## src/rtl/bit_serializer_if.sv

```systemverilog
// Parallel word channel into the serializer: valid/ready handshake carrying one WIDTH-bit word.
// The upstream source drives it through master; the serializer consumes it through slave.
interface bit_serializer_if #(
  parameter int WIDTH = 8
);
  logic [WIDTH-1:0] din;
  logic             din_valid;
  logic             din_ready;

  modport master (
    output din,
    output din_valid,
    input  din_ready
  );

  modport slave (
    input  din,
    input  din_valid,
    output din_ready
  );
endinterface

```

## src/rtl/bit_serializer.sv

```systemverilog
// Parallel-to-serial stage: words accepted over valid/ready leave MSB-first, one bit per shift_en.
// Optional trailing even-parity bit when SERIALIZER_PARITY_EN is defined; idle level held between frames.
module bit_serializer #(
  parameter int   WIDTH    = 8,
  parameter logic IDLE_BIT = 1'b1
) (
  input  logic             clk,
  input  logic             reset,
  bit_serializer_if.slave  word_if,
  input  logic             shift_en,
  output logic             bit_out,
  output logic             bit_valid,
  output logic             busy,
  output logic             frame_done
);

`ifdef SERIALIZER_PARITY_EN
  localparam int FRAME_BITS = WIDTH + 1;
`else
  localparam int FRAME_BITS = WIDTH;
`endif
  localparam int                CNT_W    = $clog2(FRAME_BITS + 1);
  localparam logic [CNT_W-1:0]  LAST_CNT = CNT_W'(FRAME_BITS - 1);

  typedef enum logic {
    IDLE  = 1'b0,
    SHIFT = 1'b1
  } state_t;

  state_t                state, state_nxt;
  logic [FRAME_BITS-1:0] sr, sr_nxt;
  logic [CNT_W-1:0]      cnt, cnt_nxt;
  logic                  bit_q, bit_nxt;
  logic                  done_q, done_nxt;

  logic                  last_bit;
  logic                  accept;
  logic [FRAME_BITS-1:0] load_word;

`ifdef SERIALIZER_PARITY_EN
  // Parity is fixed at accept time so later din changes cannot disturb it.
  assign load_word = {word_if.din, ^word_if.din};
`else
  assign load_word = word_if.din;
`endif

  assign last_bit          = (state == SHIFT) && shift_en && (cnt == LAST_CNT);
  assign word_if.din_ready = reset && ((state == IDLE) || last_bit);
  assign accept            = word_if.din_valid && word_if.din_ready;

  always_comb begin
    state_nxt = state;
    sr_nxt    = sr;
    cnt_nxt   = cnt;
    bit_nxt   = bit_q;
    done_nxt  = 1'b0;

    case (state)
      IDLE: begin
        if (accept) begin
          state_nxt = SHIFT;
          sr_nxt    = load_word;
          cnt_nxt   = '0;
          bit_nxt   = load_word[FRAME_BITS-1];
        end
      end

      SHIFT: begin
        if (shift_en) begin
          if (cnt == LAST_CNT) begin
            done_nxt = 1'b1;
            // Reloading on the last bit keeps back-to-back frames gapless.
            if (accept) begin
              sr_nxt  = load_word;
              cnt_nxt = '0;
              bit_nxt = load_word[FRAME_BITS-1];
            end else begin
              state_nxt = IDLE;
              sr_nxt    = '0;
              cnt_nxt   = '0;
              bit_nxt   = IDLE_BIT;
            end
          end else begin
            sr_nxt  = sr << 1;
            cnt_nxt = cnt + CNT_W'(1);
            bit_nxt = sr[FRAME_BITS-2];
          end
        end
      end

      default: begin
        state_nxt = IDLE;
        sr_nxt    = '0;
        cnt_nxt   = '0;
        bit_nxt   = IDLE_BIT;
      end
    endcase
  end

  always_ff @(posedge clk or negedge reset) begin
    if (!reset) begin
      state  <= IDLE;
      sr     <= '0;
      cnt    <= '0;
      bit_q  <= IDLE_BIT;
      done_q <= 1'b0;
    end else begin
      state  <= state_nxt;
      sr     <= sr_nxt;
      cnt    <= cnt_nxt;
      bit_q  <= bit_nxt;
      done_q <= done_nxt;
    end
  end

  assign bit_out    = bit_q;
  assign bit_valid  = (state == SHIFT);
  assign busy       = (state == SHIFT);
  assign frame_done = done_q;

endmodule
```

## src/flat_wrapper.sv

```systemverilog
// flat-port wrapper written by rule: the top's interface ports become plain ports
module bit_serializer_flat 
#(
  parameter int   WIDTH    = 8,
  parameter logic IDLE_BIT = 1'b1
)
  (clk, reset, shift_en, bit_out, bit_valid, busy, frame_done, word_if_din, word_if_din_valid, word_if_din_ready);
  bit_serializer_if #(.WIDTH(WIDTH)) word_if_i ();
  input  logic clk;
  input  logic reset;
  input  logic shift_en;
  output logic bit_out;
  output logic bit_valid;
  output logic busy;
  output logic frame_done;
  input wire logic [$bits(word_if_i.din)-1:0] word_if_din;
  input wire logic [$bits(word_if_i.din_valid)-1:0] word_if_din_valid;
  output wire logic [$bits(word_if_i.din_ready)-1:0] word_if_din_ready;
  assign word_if_i.din = word_if_din;
  assign word_if_i.din_valid = word_if_din_valid;
  assign word_if_din_ready = word_if_i.din_ready;
  bit_serializer #(.WIDTH(WIDTH), .IDLE_BIT(IDLE_BIT)) u_core (.clk(clk), .reset(reset), .word_if(word_if_i), .shift_en(shift_en), .bit_out(bit_out), .bit_valid(bit_valid), .busy(busy), .frame_done(frame_done));
endmodule
```

## config.mk

```make
export PLATFORM = ihp-sg13g2
export DESIGN_NAME = bit_serializer_flat
export DESIGN_NICKNAME = d
export VERILOG_FILES = /design/src/rtl/bit_serializer_if.sv /design/src/rtl/bit_serializer.sv /design/src/flat_wrapper.sv
export SDC_FILE = /design/constraint.sdc
export NUM_CORES = 1
export LEC_CHECK = 0
export BUFFER_PORTS_ARGS = -buffer_cell sg13g2_buf_4
export CORE_AREA = 20 20 83 86
export CTS_CLUSTER_DIAMETER = 120
export CTS_CLUSTER_SIZE = 4
export DETAILED_ROUTE_END_ITERATION = 16
export DIE_AREA = 0 0 103 106
export GPL_TIMING_DRIVEN = 0
export PLACE_DENSITY_LB_ADDON = 0.2
export SLEW_MARGIN = 20
export SYNTH_ARGS = -nofsm -noshare
export SYNTH_HDL_FRONTEND = slang
export SYNTH_SLANG_ARGS = --single-unit
```

## constraint.sdc

```tcl
create_clock -name clk -period 1.6 [get_ports clk]
set_input_delay 0 -clock clk [delete_from_list [all_inputs] [get_ports clk]]
set_output_delay 0 -clock clk [all_outputs]
set_load 0.02 [all_outputs]
```

# Yosys cells after proc, flatten, opt, wreduce, memory -nomap -nowiden
# Cells that the tools add are included.
dict set report totals {
  in_bits 12
  elab_cells 37
  ff_bits 14
  out_inout_bits 5
}
dict set report op_classes {
  addsub 1
  bitwise 1
  reduce_logical 6
  muxes 21
  eq_ne 3
}
# op count
set op_table {}
lappend op_table {{$mux 7} 4}
lappend op_table {{$pmux 7 s2} 1}
lappend op_table {{$mux 4} 3}
lappend op_table {{$mux 1} 10}
lappend op_table {{$pmux 4 s2} 1}
lappend op_table {{$add 4x1->4 const B} 1}
lappend op_table {{$eq 4x3->1 const B} 1}
lappend op_table {{$logic_and 1x1->1} 4}
lappend op_table {{$pmux 1 s2} 2}
lappend op_table {{$ne 2x1->1 const B} 1}
lappend op_table {{$ne 2x2->1 const B} 1}
lappend op_table {{$reduce_and 2->1} 1}
lappend op_table {{$logic_or 1x1->1} 1}
lappend op_table {{$not 1->1} 1}

# Longest topological paths before layout
# Gate-level depths: netlist of run 1.
dict set report logic_depth {
  depth_word 9
  ltp_mapped 5
  mapped_depth_nobuf 4
}

# Worst setup path before layout of run 1
# No wires, ideal clock.
dict set report synth_path {
  path_kind {reg2reg}
  start {register u_core.state, in the netlist u_core.bit_valid}
  end {register u_core.bit_q, in the netlist u_core.bit_out}
  t_required_ps 1471
  path_stages_with_launch 5
  slack_ps 753
  arrival_ps 718
  setup_time_ps 129
  path_cell_list {dfrbpq_1 buf_2 nor2_1 nor2_1 a21oi_1}
}
dict set report synth_via {
  elab_chain_cells 9
}
# element line
set synth_rtl {}
lappend synth_rtl {{from (decl)} bit_serializer.sv:30} ;# state_t state, state_nxt;
lappend synth_rtl {{from (signal assigned)} bit_serializer.sv:108} ;# state <= state_nxt;
lappend synth_rtl {{$logic_and 1x1->1 (2 in series)} bit_serializer.sv:47} ;# assign last_bit = (state == SHIFT) && shift_en && (cnt == LAST_CNT);
lappend synth_rtl {{$logic_or 1x1->1} bit_serializer.sv:48} ;# assign word_if.din_ready = reset && ((state == IDLE) || last_bit);
lappend synth_rtl {{$logic_and 1x1->1} bit_serializer.sv:48}
lappend synth_rtl {{$logic_and 1x1->1} bit_serializer.sv:49} ;# assign accept = word_if.din_valid && word_if.din_ready;
lappend synth_rtl {{$mux 1} bit_serializer.sv:73} ;# if (accept) begin
lappend synth_rtl {{$mux 1} bit_serializer.sv:70} ;# if (cnt == LAST_CNT) begin
lappend synth_rtl {{$mux 1} bit_serializer.sv:69} ;# if (shift_en) begin
lappend synth_rtl {{$pmux 1 s2} bit_serializer.sv:58} ;# case (state)
lappend synth_rtl {{to (signal assigned)} bit_serializer.sv:111} ;# bit_q <= bit_nxt;
lappend synth_rtl {{to (decl)} bit_serializer.sv:33} ;# logic bit_q, bit_nxt;
# Parallel ways exist; a longest one is shown, timed or not. The select of a mux whose other input is x is not followed.
# A chain may end at the register's enable or synchronous reset.

# Worst setup path after layout of run 1
dict set report layout_path {
  start {input reset}
  end {register u_core.sr[6]}
}
dict set report layout_via {
  elab_chain_cells 6
}
# element line
set layout_rtl {}
lappend layout_rtl {{from (decl)} flat_wrapper.sv:10} ;# input logic reset;
lappend layout_rtl {{$logic_and 1x1->1 *} bit_serializer.sv:48}
lappend layout_rtl {{$logic_and 1x1->1 *} bit_serializer.sv:49}
lappend layout_rtl {{$mux 7} bit_serializer.sv:73}
lappend layout_rtl {{$mux 7} bit_serializer.sv:70}
lappend layout_rtl {{$mux 7} bit_serializer.sv:69}
lappend layout_rtl {{$pmux 7 s2} bit_serializer.sv:58}
lappend layout_rtl {{to (signal assigned)} bit_serializer.sv:109} ;# sr <= sr_nxt;
lappend layout_rtl {{to (decl)} bit_serializer.sv:31} ;# logic [FRAME_BITS-1:0] sr, sr_nxt;
# Every way passes the cells marked *; elsewhere a longest branch is shown, timed or not. The select of a mux whose other input is x is not followed.

==> results of run 1 <==
[registers in the layout, indices dropped and copies added, names as in the netlist]
signal and count:
u_core.sr 7, u_core.frame_done 1, u_core.cnt 4, u_core.bit_valid 1
u_core.bit_out 1
[layer usage]
metal | global-route usage | share of wire | routed length (um) | up-vias
Metal4 | 0 | 0.0036 | 9 | 0
Metal5 | 0 | 0 | 0 | -
Metal3 | 0.0589 | 0.45 | 1150 | 4
Metal2 | 0.0966 | 0.54 | 1380 | 275
Metal1 | - | - | - | 365
[layout make-up]
type,instances,area share
buffer,4,0.0185
clock buffer,3,0.0163
inverter,11,0.0359
multi-input combinational,59,0.357
sequential,14,0.411
timing repair buffer,20,0.162
[kinds of logic (layout without fill, tap and decap cells)]
group | count (synthesis) | after routing | synth area share
buffers and inverters | 15 | 38 | 0.0661
AOI/OAI and AO/OA | 29 | 29 | 0.225
DFF | 14 | 14 | 0.500
xor gates and xnor gates | 2 | 2 | 0.0212
muxes | 1 | 1 | 0.0132
and+or+nand+nor | 27 | 27 | 0.175
[cells in the mapped netlist]
master / n / area (um2)
mux2_1: 1 / 18.1
nand2_1: 2 / 14.5
a21oi_2: 1 / 14.5
xor2_1: 1 / 14.5
inv_1: 11 / 59.9
nand2b_1: 2 / 18.1
and2_1: 4 / 36.3
xnor2_1: 1 / 14.5
a21oi_1: 14 / 127
o21ai_1: 6 / 54.4
nor2_1: 9 / 65.3
buf_1: 3 / 21.8
nor3_1: 2 / 18.1
a22oi_1: 1 / 10.8
nand3b_1: 1 / 12.7
nand4_1: 1 / 10.9
dfrbpq_1: 14 / 686
nor3_2: 1 / 16.3
nand3_1: 2 / 18.1
nand2_2: 1 / 10.9
nor2b_1: 2 / 18.1
a221oi_1: 7 / 102
buf_2: 1 / 9.07
[how the worst max path moves through the flow]
stage	start	slack, ps	depth (start not counted)	to
finish	reset	360	7	u_core.sr[6]
global route	reset	240	7	u_core.sr[6]
CTS	reset	360	7	u_core.sr[6]
detailed placement	u_core.bit_valid	440	5	u_core.sr[6]
global placement	u_core.cnt[1]	580	4	u_core.sr[1]
floorplan	u_core.bit_valid	750	4	u_core.bit_out
[worst register-to-register path: cells and delay by family, from the launching register on]
kind / cells / stage delay, ps
compound gates: 1 / 140
simple gates: 2 / 360
buf+inv: 2 / 290
flops: 1 / 260
[repair_timing]
item | CTS | global route
hold endpoints to repair | 1 | 0
hold buffers | 1 | 0
gates resized for setup | 0 | 0
[power by group through the flow]
| stage | clock network (mW) | registers [mW] | logic, mW |
|---|---|---|---|
| global route | 0.121 | 0.741 | 0.402 |
| global placement | 0 | 0.738 | 0.345 |
| finish | 0.105 | 0.728 | 0.355 |
| CTS | 0.111 | 0.729 | 0.357 |
| floorplan | 0 | 0.727 | 0.233 |
| detailed placement | 0 | 0.739 | 0.355 |
[metrics by stage]
step	utilization	setup slack, ps
after floorplan	-	753
after global placement	0.425	579
after detailed placement	0.431	442
after CTS	0.442	355
after global routing	0.442	244
final	0.442	358
==> results.sh, run 1 <==
export IMPL_syn_avg_cell_area_um2=15.6
export IMPL_setup_tns_ps=0
export IMPL_p_leak_nw=138
export IMPL_numCtsBuffers=3
export IMPL_drc=0
export IMPL_p_comb_frac=0.299
export IMPL_hpwl_mm=1.97
export IMPL_cp_max_fo=8
export IMPL_critPathTopFamily="buffers and inverters"
export IMPL_area_growth_syn_to_layout_pct=21.7
export IMPL_fin_worst_skew_ps=6.41
export IMPL_insertion_delay_ps=170
export IMPL_routed_wl_mm=2.53
export IMPL_p_int_mw=0.863
export IMPL_start_util=0.363
export IMPL_whs_path_depth=3
export IMPL_die_w_um=103
export IMPL_drv_fanout=0
export IMPL_portBuffers=16
export IMPL_dr_pass1_iters=4
export IMPL_avgViaCountPerCell=5.80
export IMPL_dp_cells=107
export IMPL_rsz0062_at_grt="no"
export IMPL_hold_path_end="u_core.bit_valid"
export IMPL_path_clk_slew_ps=80
export IMPL_p_total_mw=1.19
export IMPL_synth_distinct_cells=23
export IMPL_ys_ff_latch=14
export IMPL_nWellTaps=0
export IMPL_fin_crit_sh=0.776
export IMPL_antenna_left=0
export IMPL_syn_inst=88
export IMPL_multi_input_area_um2=595
export IMPL_cts_setup_buffers=0
export IMPL_p_seq_frac=0.613
export IMPL_required_ps=1650
export IMPL_drive_gt1_frac=0.207
export IMPL_seq_area_um2=686
export IMPL_grtUsageTotal=0.0375
export IMPL_slowest_delay_ps=350
export IMPL_crit_buf_inv=3
export IMPL_end_kind="flop"
export IMPL_die_area_um2=10900
export IMPL_htreeDepth=1
export IMPL_diodes=0
export IMPL_first_global_vias=720
export IMPL_worst_setup_path_type="input port to flop"
export IMPL_yosysWarnings=1
export IMPL_num_io_pins=17
export IMPL_switching_share=0.273
export IMPL_final_common_cell="buf_4"
export IMPL_power_density_nw_per_um2=712
export IMPL_overflow=0
export IMPL_ys_seq_area_frac=0.500
export IMPL_crit_chain="dlygate4sd3_1 > buf_4 > buf_1 > nand2_2 > nor3_2 > a221oi_1 > a21oi_1"
export IMPL_status="finished clean"
export IMPL_worstHoldPathType="input port to flop"
export IMPL_grt_pass1_wl_mm=4.42
export IMPL_placed_area_um2=1630
export IMPL_p_switching_mw=0.324
export IMPL_routedWlPerCell_um=22.8
export IMPL_cp_slowest_cell="dlygate4sd3_1"
export IMPL_cts_buffer_depth=2
export IMPL_drv_slew=0
export IMPL_cts_root_buf="buf_2"
export IMPL_reg2reg_slack_ps=440
export IMPL_core_area_um2=3770
export IMPL_irDropWorstVdd_uv=5110
export IMPL_max_slew_worst_pin_slew_ps=320
export IMPL_fp_dieH_um=106
export IMPL_fp_row_count=16
export IMPL_stdcell_area_um2=1670
export IMPL_hold_ws_ps=35.7
export IMPL_place_congestion=0.473
export IMPL_max_cap_viol_count=0
export IMPL_clockPowerShare=0.088
export IMPL_finalSetupViolCount=0
export IMPL_startpoint_type="input port"
export IMPL_layout_common_cells="buf_4, a21oi_1, dfrbpq_1"
export IMPL_drtIter0Drc=32
export IMPL_grt_max_degree=9
export IMPL_fillerInstances=237
export IMPL_min_from="word_if_din_valid"
export IMPL_timing_rr_start="u_core.bit_valid"
export IMPL_clock_fmax_mhz=805
export IMPL_cts_sinks=14
export IMPL_rr_worst_depth=5
export IMPL_final_hold_violation_count=0
export IMPL_final_nets=125
export IMPL_fin_crit_ps=1240
export IMPL_antenna_found_initial=0
export IMPL_num_vias=644
export IMPL_critPathArrivalTime_ps=1290
export IMPL_syn_area_um2=1370
export IMPL_cts_tree="built"
export IMPL_r2r_end="u_core.sr[6]"
export IMPL_relSlewSlack=0.872
export IMPL_final_cells=111
export IMPL_synthesis_nets=100
No activity file was read; power rests on OpenSTA's default activity.
==> run 2, diff against run 1 <==
--- a/config.mk
+++ b/config.mk
@@ -5,6 +5,7 @@
 export SDC_FILE = /design/constraint.sdc
 export NUM_CORES = 1
 export LEC_CHECK = 0
+export ABC_AREA = 1
 export BUFFER_PORTS_ARGS = -buffer_cell sg13g2_buf_4
 export CORE_AREA = 20 20 83 86
 export CTS_CLUSTER_DIAMETER = 120
==> constraint.sdc (replaced) <==
create_clock -name clk -period 1.2 [get_ports clk]
set_input_delay 0 -clock clk [delete_from_list [all_inputs] [get_ports clk]]
set_output_delay 0 -clock clk [all_outputs]
set_load 0.02 [all_outputs]
==> run 2 against run 1 <==
Hold slack got worse by 6.4 ps. Non-clock buffer count is 16 higher. Clock skew decreased by 3.5 ps. Setup slack worse by 270 ps. Final area is 12% higher. Wire length is 1.1% higher. Die area unchanged. Critical endpoint is now u_core.sr[4]. Clock power up 38%. Combinational power increased by 78%. Sequential power is 31% higher. Critical path type is now flop to flop.
==> results.sh, run 2 <==
export IMPL_fin_worst_skew_ps=2.89
export IMPL_numCtsBuffers=3
export IMPL_crit_chain="buf_1 > buf_1 > nand2_1 > nand2_2 > buf_8 > inv_2 > buf_2 > nor2_1 > a21oi_2"
export IMPL_critPathTopFamily="buffers and inverters"
export IMPL_drv_fanout=0
export IMPL_post_route_util=0.496
export IMPL_syn_area_um2=1320
export IMPL_num_vias=687
export IMPL_clock_fmax_mhz=898
export IMPL_fin_crit_sh=0.928
export IMPL_fp_row_count=16
export IMPL_cp_max_fo=8
export IMPL_drive_gt1_frac=0.293
export IMPL_whs_path_depth=4
export IMPL_drv_slew=0
export IMPL_min_from="word_if_din[7]"
export IMPL_fin_crit_ps=1110
export IMPL_syn_avg_cell_area_um2=14.6
export IMPL_registers_top_by_ff_count="u_core.sr"
export IMPL_drc=0
export IMPL_grtUsageTotal=0.0357
export IMPL_hpwl_mm=1.90
export IMPL_end_kind="flop"
export IMPL_crit_buf_inv=5
export IMPL_max_slew_worst_pin_slew_ps=219
export IMPL_max_cap_viol_count=0
export IMPL_slowest_delay_ps=230
export IMPL_synth_most_common_cell="nor2_1"
export IMPL_final_hold_violation_count=0
export IMPL_rr_worst_depth=9
export IMPL_relSlewSlack=0.913
export IMPL_layout_common_cells="nor2_1, buf_4, inv_1, dfrbpq_1"
export IMPL_cp_common_cell="buf_1"
export IMPL_num_io_pins=17
export IMPL_area_growth_syn_to_layout_pct=41.4
export IMPL_reg2reg_slack_ps=90
export IMPL_largest_reg_flops=7
export IMPL_grt_pass1_wl_mm=4.29
export IMPL_syn_inst=91
export IMPL_cts_tree="built"
export IMPL_route_metal4_wl_um=47
export IMPL_fp_dieH_um=106
export IMPL_fillerInstances=237
export IMPL_nWellTaps=0
export IMPL_cp_slowest_cell="dfrbpq_2"
export IMPL_top_layer_used="Metal4"
export IMPL_yosysWarnings=1
export IMPL_path_clk_slew_ps=80
export IMPL_first_global_vias=727
export IMPL_finalSetupViolCount=0
export IMPL_diodes=0
export IMPL_cts_sinks=14
export IMPL_grt_max_degree=9
export IMPL_wl_metal3_mm=1.10
export IMPL_required_ps=1270
export IMPL_final_common_cell="nor2_1"
export IMPL_place_congestion=0.491
export IMPL_die_area_um2=10900
export IMPL_yosysTopAreaCell="dfrbpq_1"
export IMPL_dr_pass1_iters=4
export IMPL_synth_commonest_cells="nor2_1, dfrbpq_1, inv_1, nand2_1"
export IMPL_largestRegisters="u_core.sr x7, u_core.cnt x4"
export IMPL_hold_path_end="u_core.bit_out"
export IMPL_startpoint_type="flop"
export IMPL_timing_rr_start="u_core.bit_valid"
export IMPL_final_nets=147
export IMPL_ys_seq_area_frac=0.518
export IMPL_synthesis_nets=103
export IMPL_synth_distinct_cells=15
export IMPL_synthFlopType="dfrbpq_1"
export IMPL_worst_setup_path_type="flop to flop"
export IMPL_antenna_left=0
export IMPL_start_util=0.351
export IMPL_critPathArrivalTime_ps=1180
export IMPL_status="finished clean"
export IMPL_routedWlPerCell_um=19.3
export IMPL_core_area_um2=3770
export IMPL_htreeDepth=1
export IMPL_portBuffers=16
export IMPL_drt_metal2_wl_mm=1.42
export IMPL_p_total_mw=1.73
export IMPL_irDropWorstVdd_uv=8310
export IMPL_insertion_delay_ps=170
export IMPL_worstHoldPathType="input port to flop"
export IMPL_r2r_end="u_core.sr[4]"
export IMPL_avgViaCountPerCell=5.17
export IMPL_cts_root_buf="buf_2"
export IMPL_ys_ff_latch=14
export IMPL_dp_cells=112
export IMPL_synth_top_area_frac=0.518
export IMPL_power_density_nw_per_um2=926
export IMPL_routed_wl_mm=2.56
export IMPL_cts_buffer_depth=2
export IMPL_antenna_found_initial=0
export IMPL_overflow=0
export IMPL_synthTopCellsByArea="dfrbpq_1, nor2_1, a21oi_2"
export IMPL_final_cells=133
export IMPL_drtIter0Drc=24
export IMPL_die_w_um=103
export IMPL_p_leak_nw=129
[run 2: cell types whose count changed in the layout (fill, tap and decap cells not counted), moves of 6 or more]
cell / delta
nor2_1: +10
nand2_1: +9
dlygate4sd3_1: +9
a21oi_2: +6
a221oi_1: -7
a21oi_1: -11
[run 2: worst register-to-register path, delay by kind of cell, from the launching register on]
| family | cells | stage delay, ps |
|---|---|---|
| buf+inv | 5 | 410 |
| simple gates | 3 | 300 |
| flops | 1 | 230 |
| compound gates | 1 | 70 |
[run 2: worst max-delay path by stage]
stage,start,end,cells past startpoint
after detailed placement,u_core.bit_valid,u_core.cnt[1],10
after global routing,u_core.cnt[1],u_core.sr[6],8
after global placement,u_core.bit_valid,u_core.cnt[1],7
after floorplan,u_core.bit_valid,u_core.cnt[1],7
final,u_core.bit_valid,u_core.sr[4],9
after CTS,u_core.bit_valid,u_core.cnt[1],10
[run 2: through the flow]
step	hold slack (ps)	area, um2	setup WS, ps	TNS, ps
after floorplan	97.0	1320	255	0
after global placement	175	1560	90.7	0
after detailed placement	177	1590	-221	-1820
after CTS	0.336	1810	3.27	0
after global routing	14.6	1870	-5.24	-7.16
final	29.4	1870	86.3	0
[run 2: cell families after synthesis]
kind of cell,share of synthesized area
buf+inv,0.0753
compound gates,0.118
flops,0.518
simple gates,0.289
[run 2: what timing repair did]
action	in CTS	in global routing
pin swaps	1	3
endpoints found under the setup margin	11	9
hold buffers	10	0
hold endpoints to repair	9	0
setup buffers	2	6
gates resized for setup	5	3
[run 2: report_power, final]
| group | internal (mW) | total [mW] | switching (mW) |
|---|---|---|---|
| registers | 0.892 | 0.957 | 0.0645 |
| logic | 0.298 | 0.632 | 0.335 |
| clock network | 0.0506 | 0.145 | 0.0940 |
| total | 1.24 | 1.73 | 0.493 |
[run 2: layer usage]
| metal | track usage | vias to the layer above |
|---|---|---|
| Metal1 | - | 381 |
| Metal2 | 0.0943 | 298 |
| Metal3 | 0.0546 | 8 |
| Metal4 | 0 | 0 |
| Metal5 | 0 | - |
[run 2: layout make-up]
cell class,instances,area [um2],share of cell area
Sequential cell,14,688,0.367
Timing Repair Buffer,39,515,0.275
Buffer,1,7.26,0.00388
Multi-Input combinational cell,60,543,0.290
Clock buffer,3,27.2,0.0145
Inverter,16,92.5,0.0494
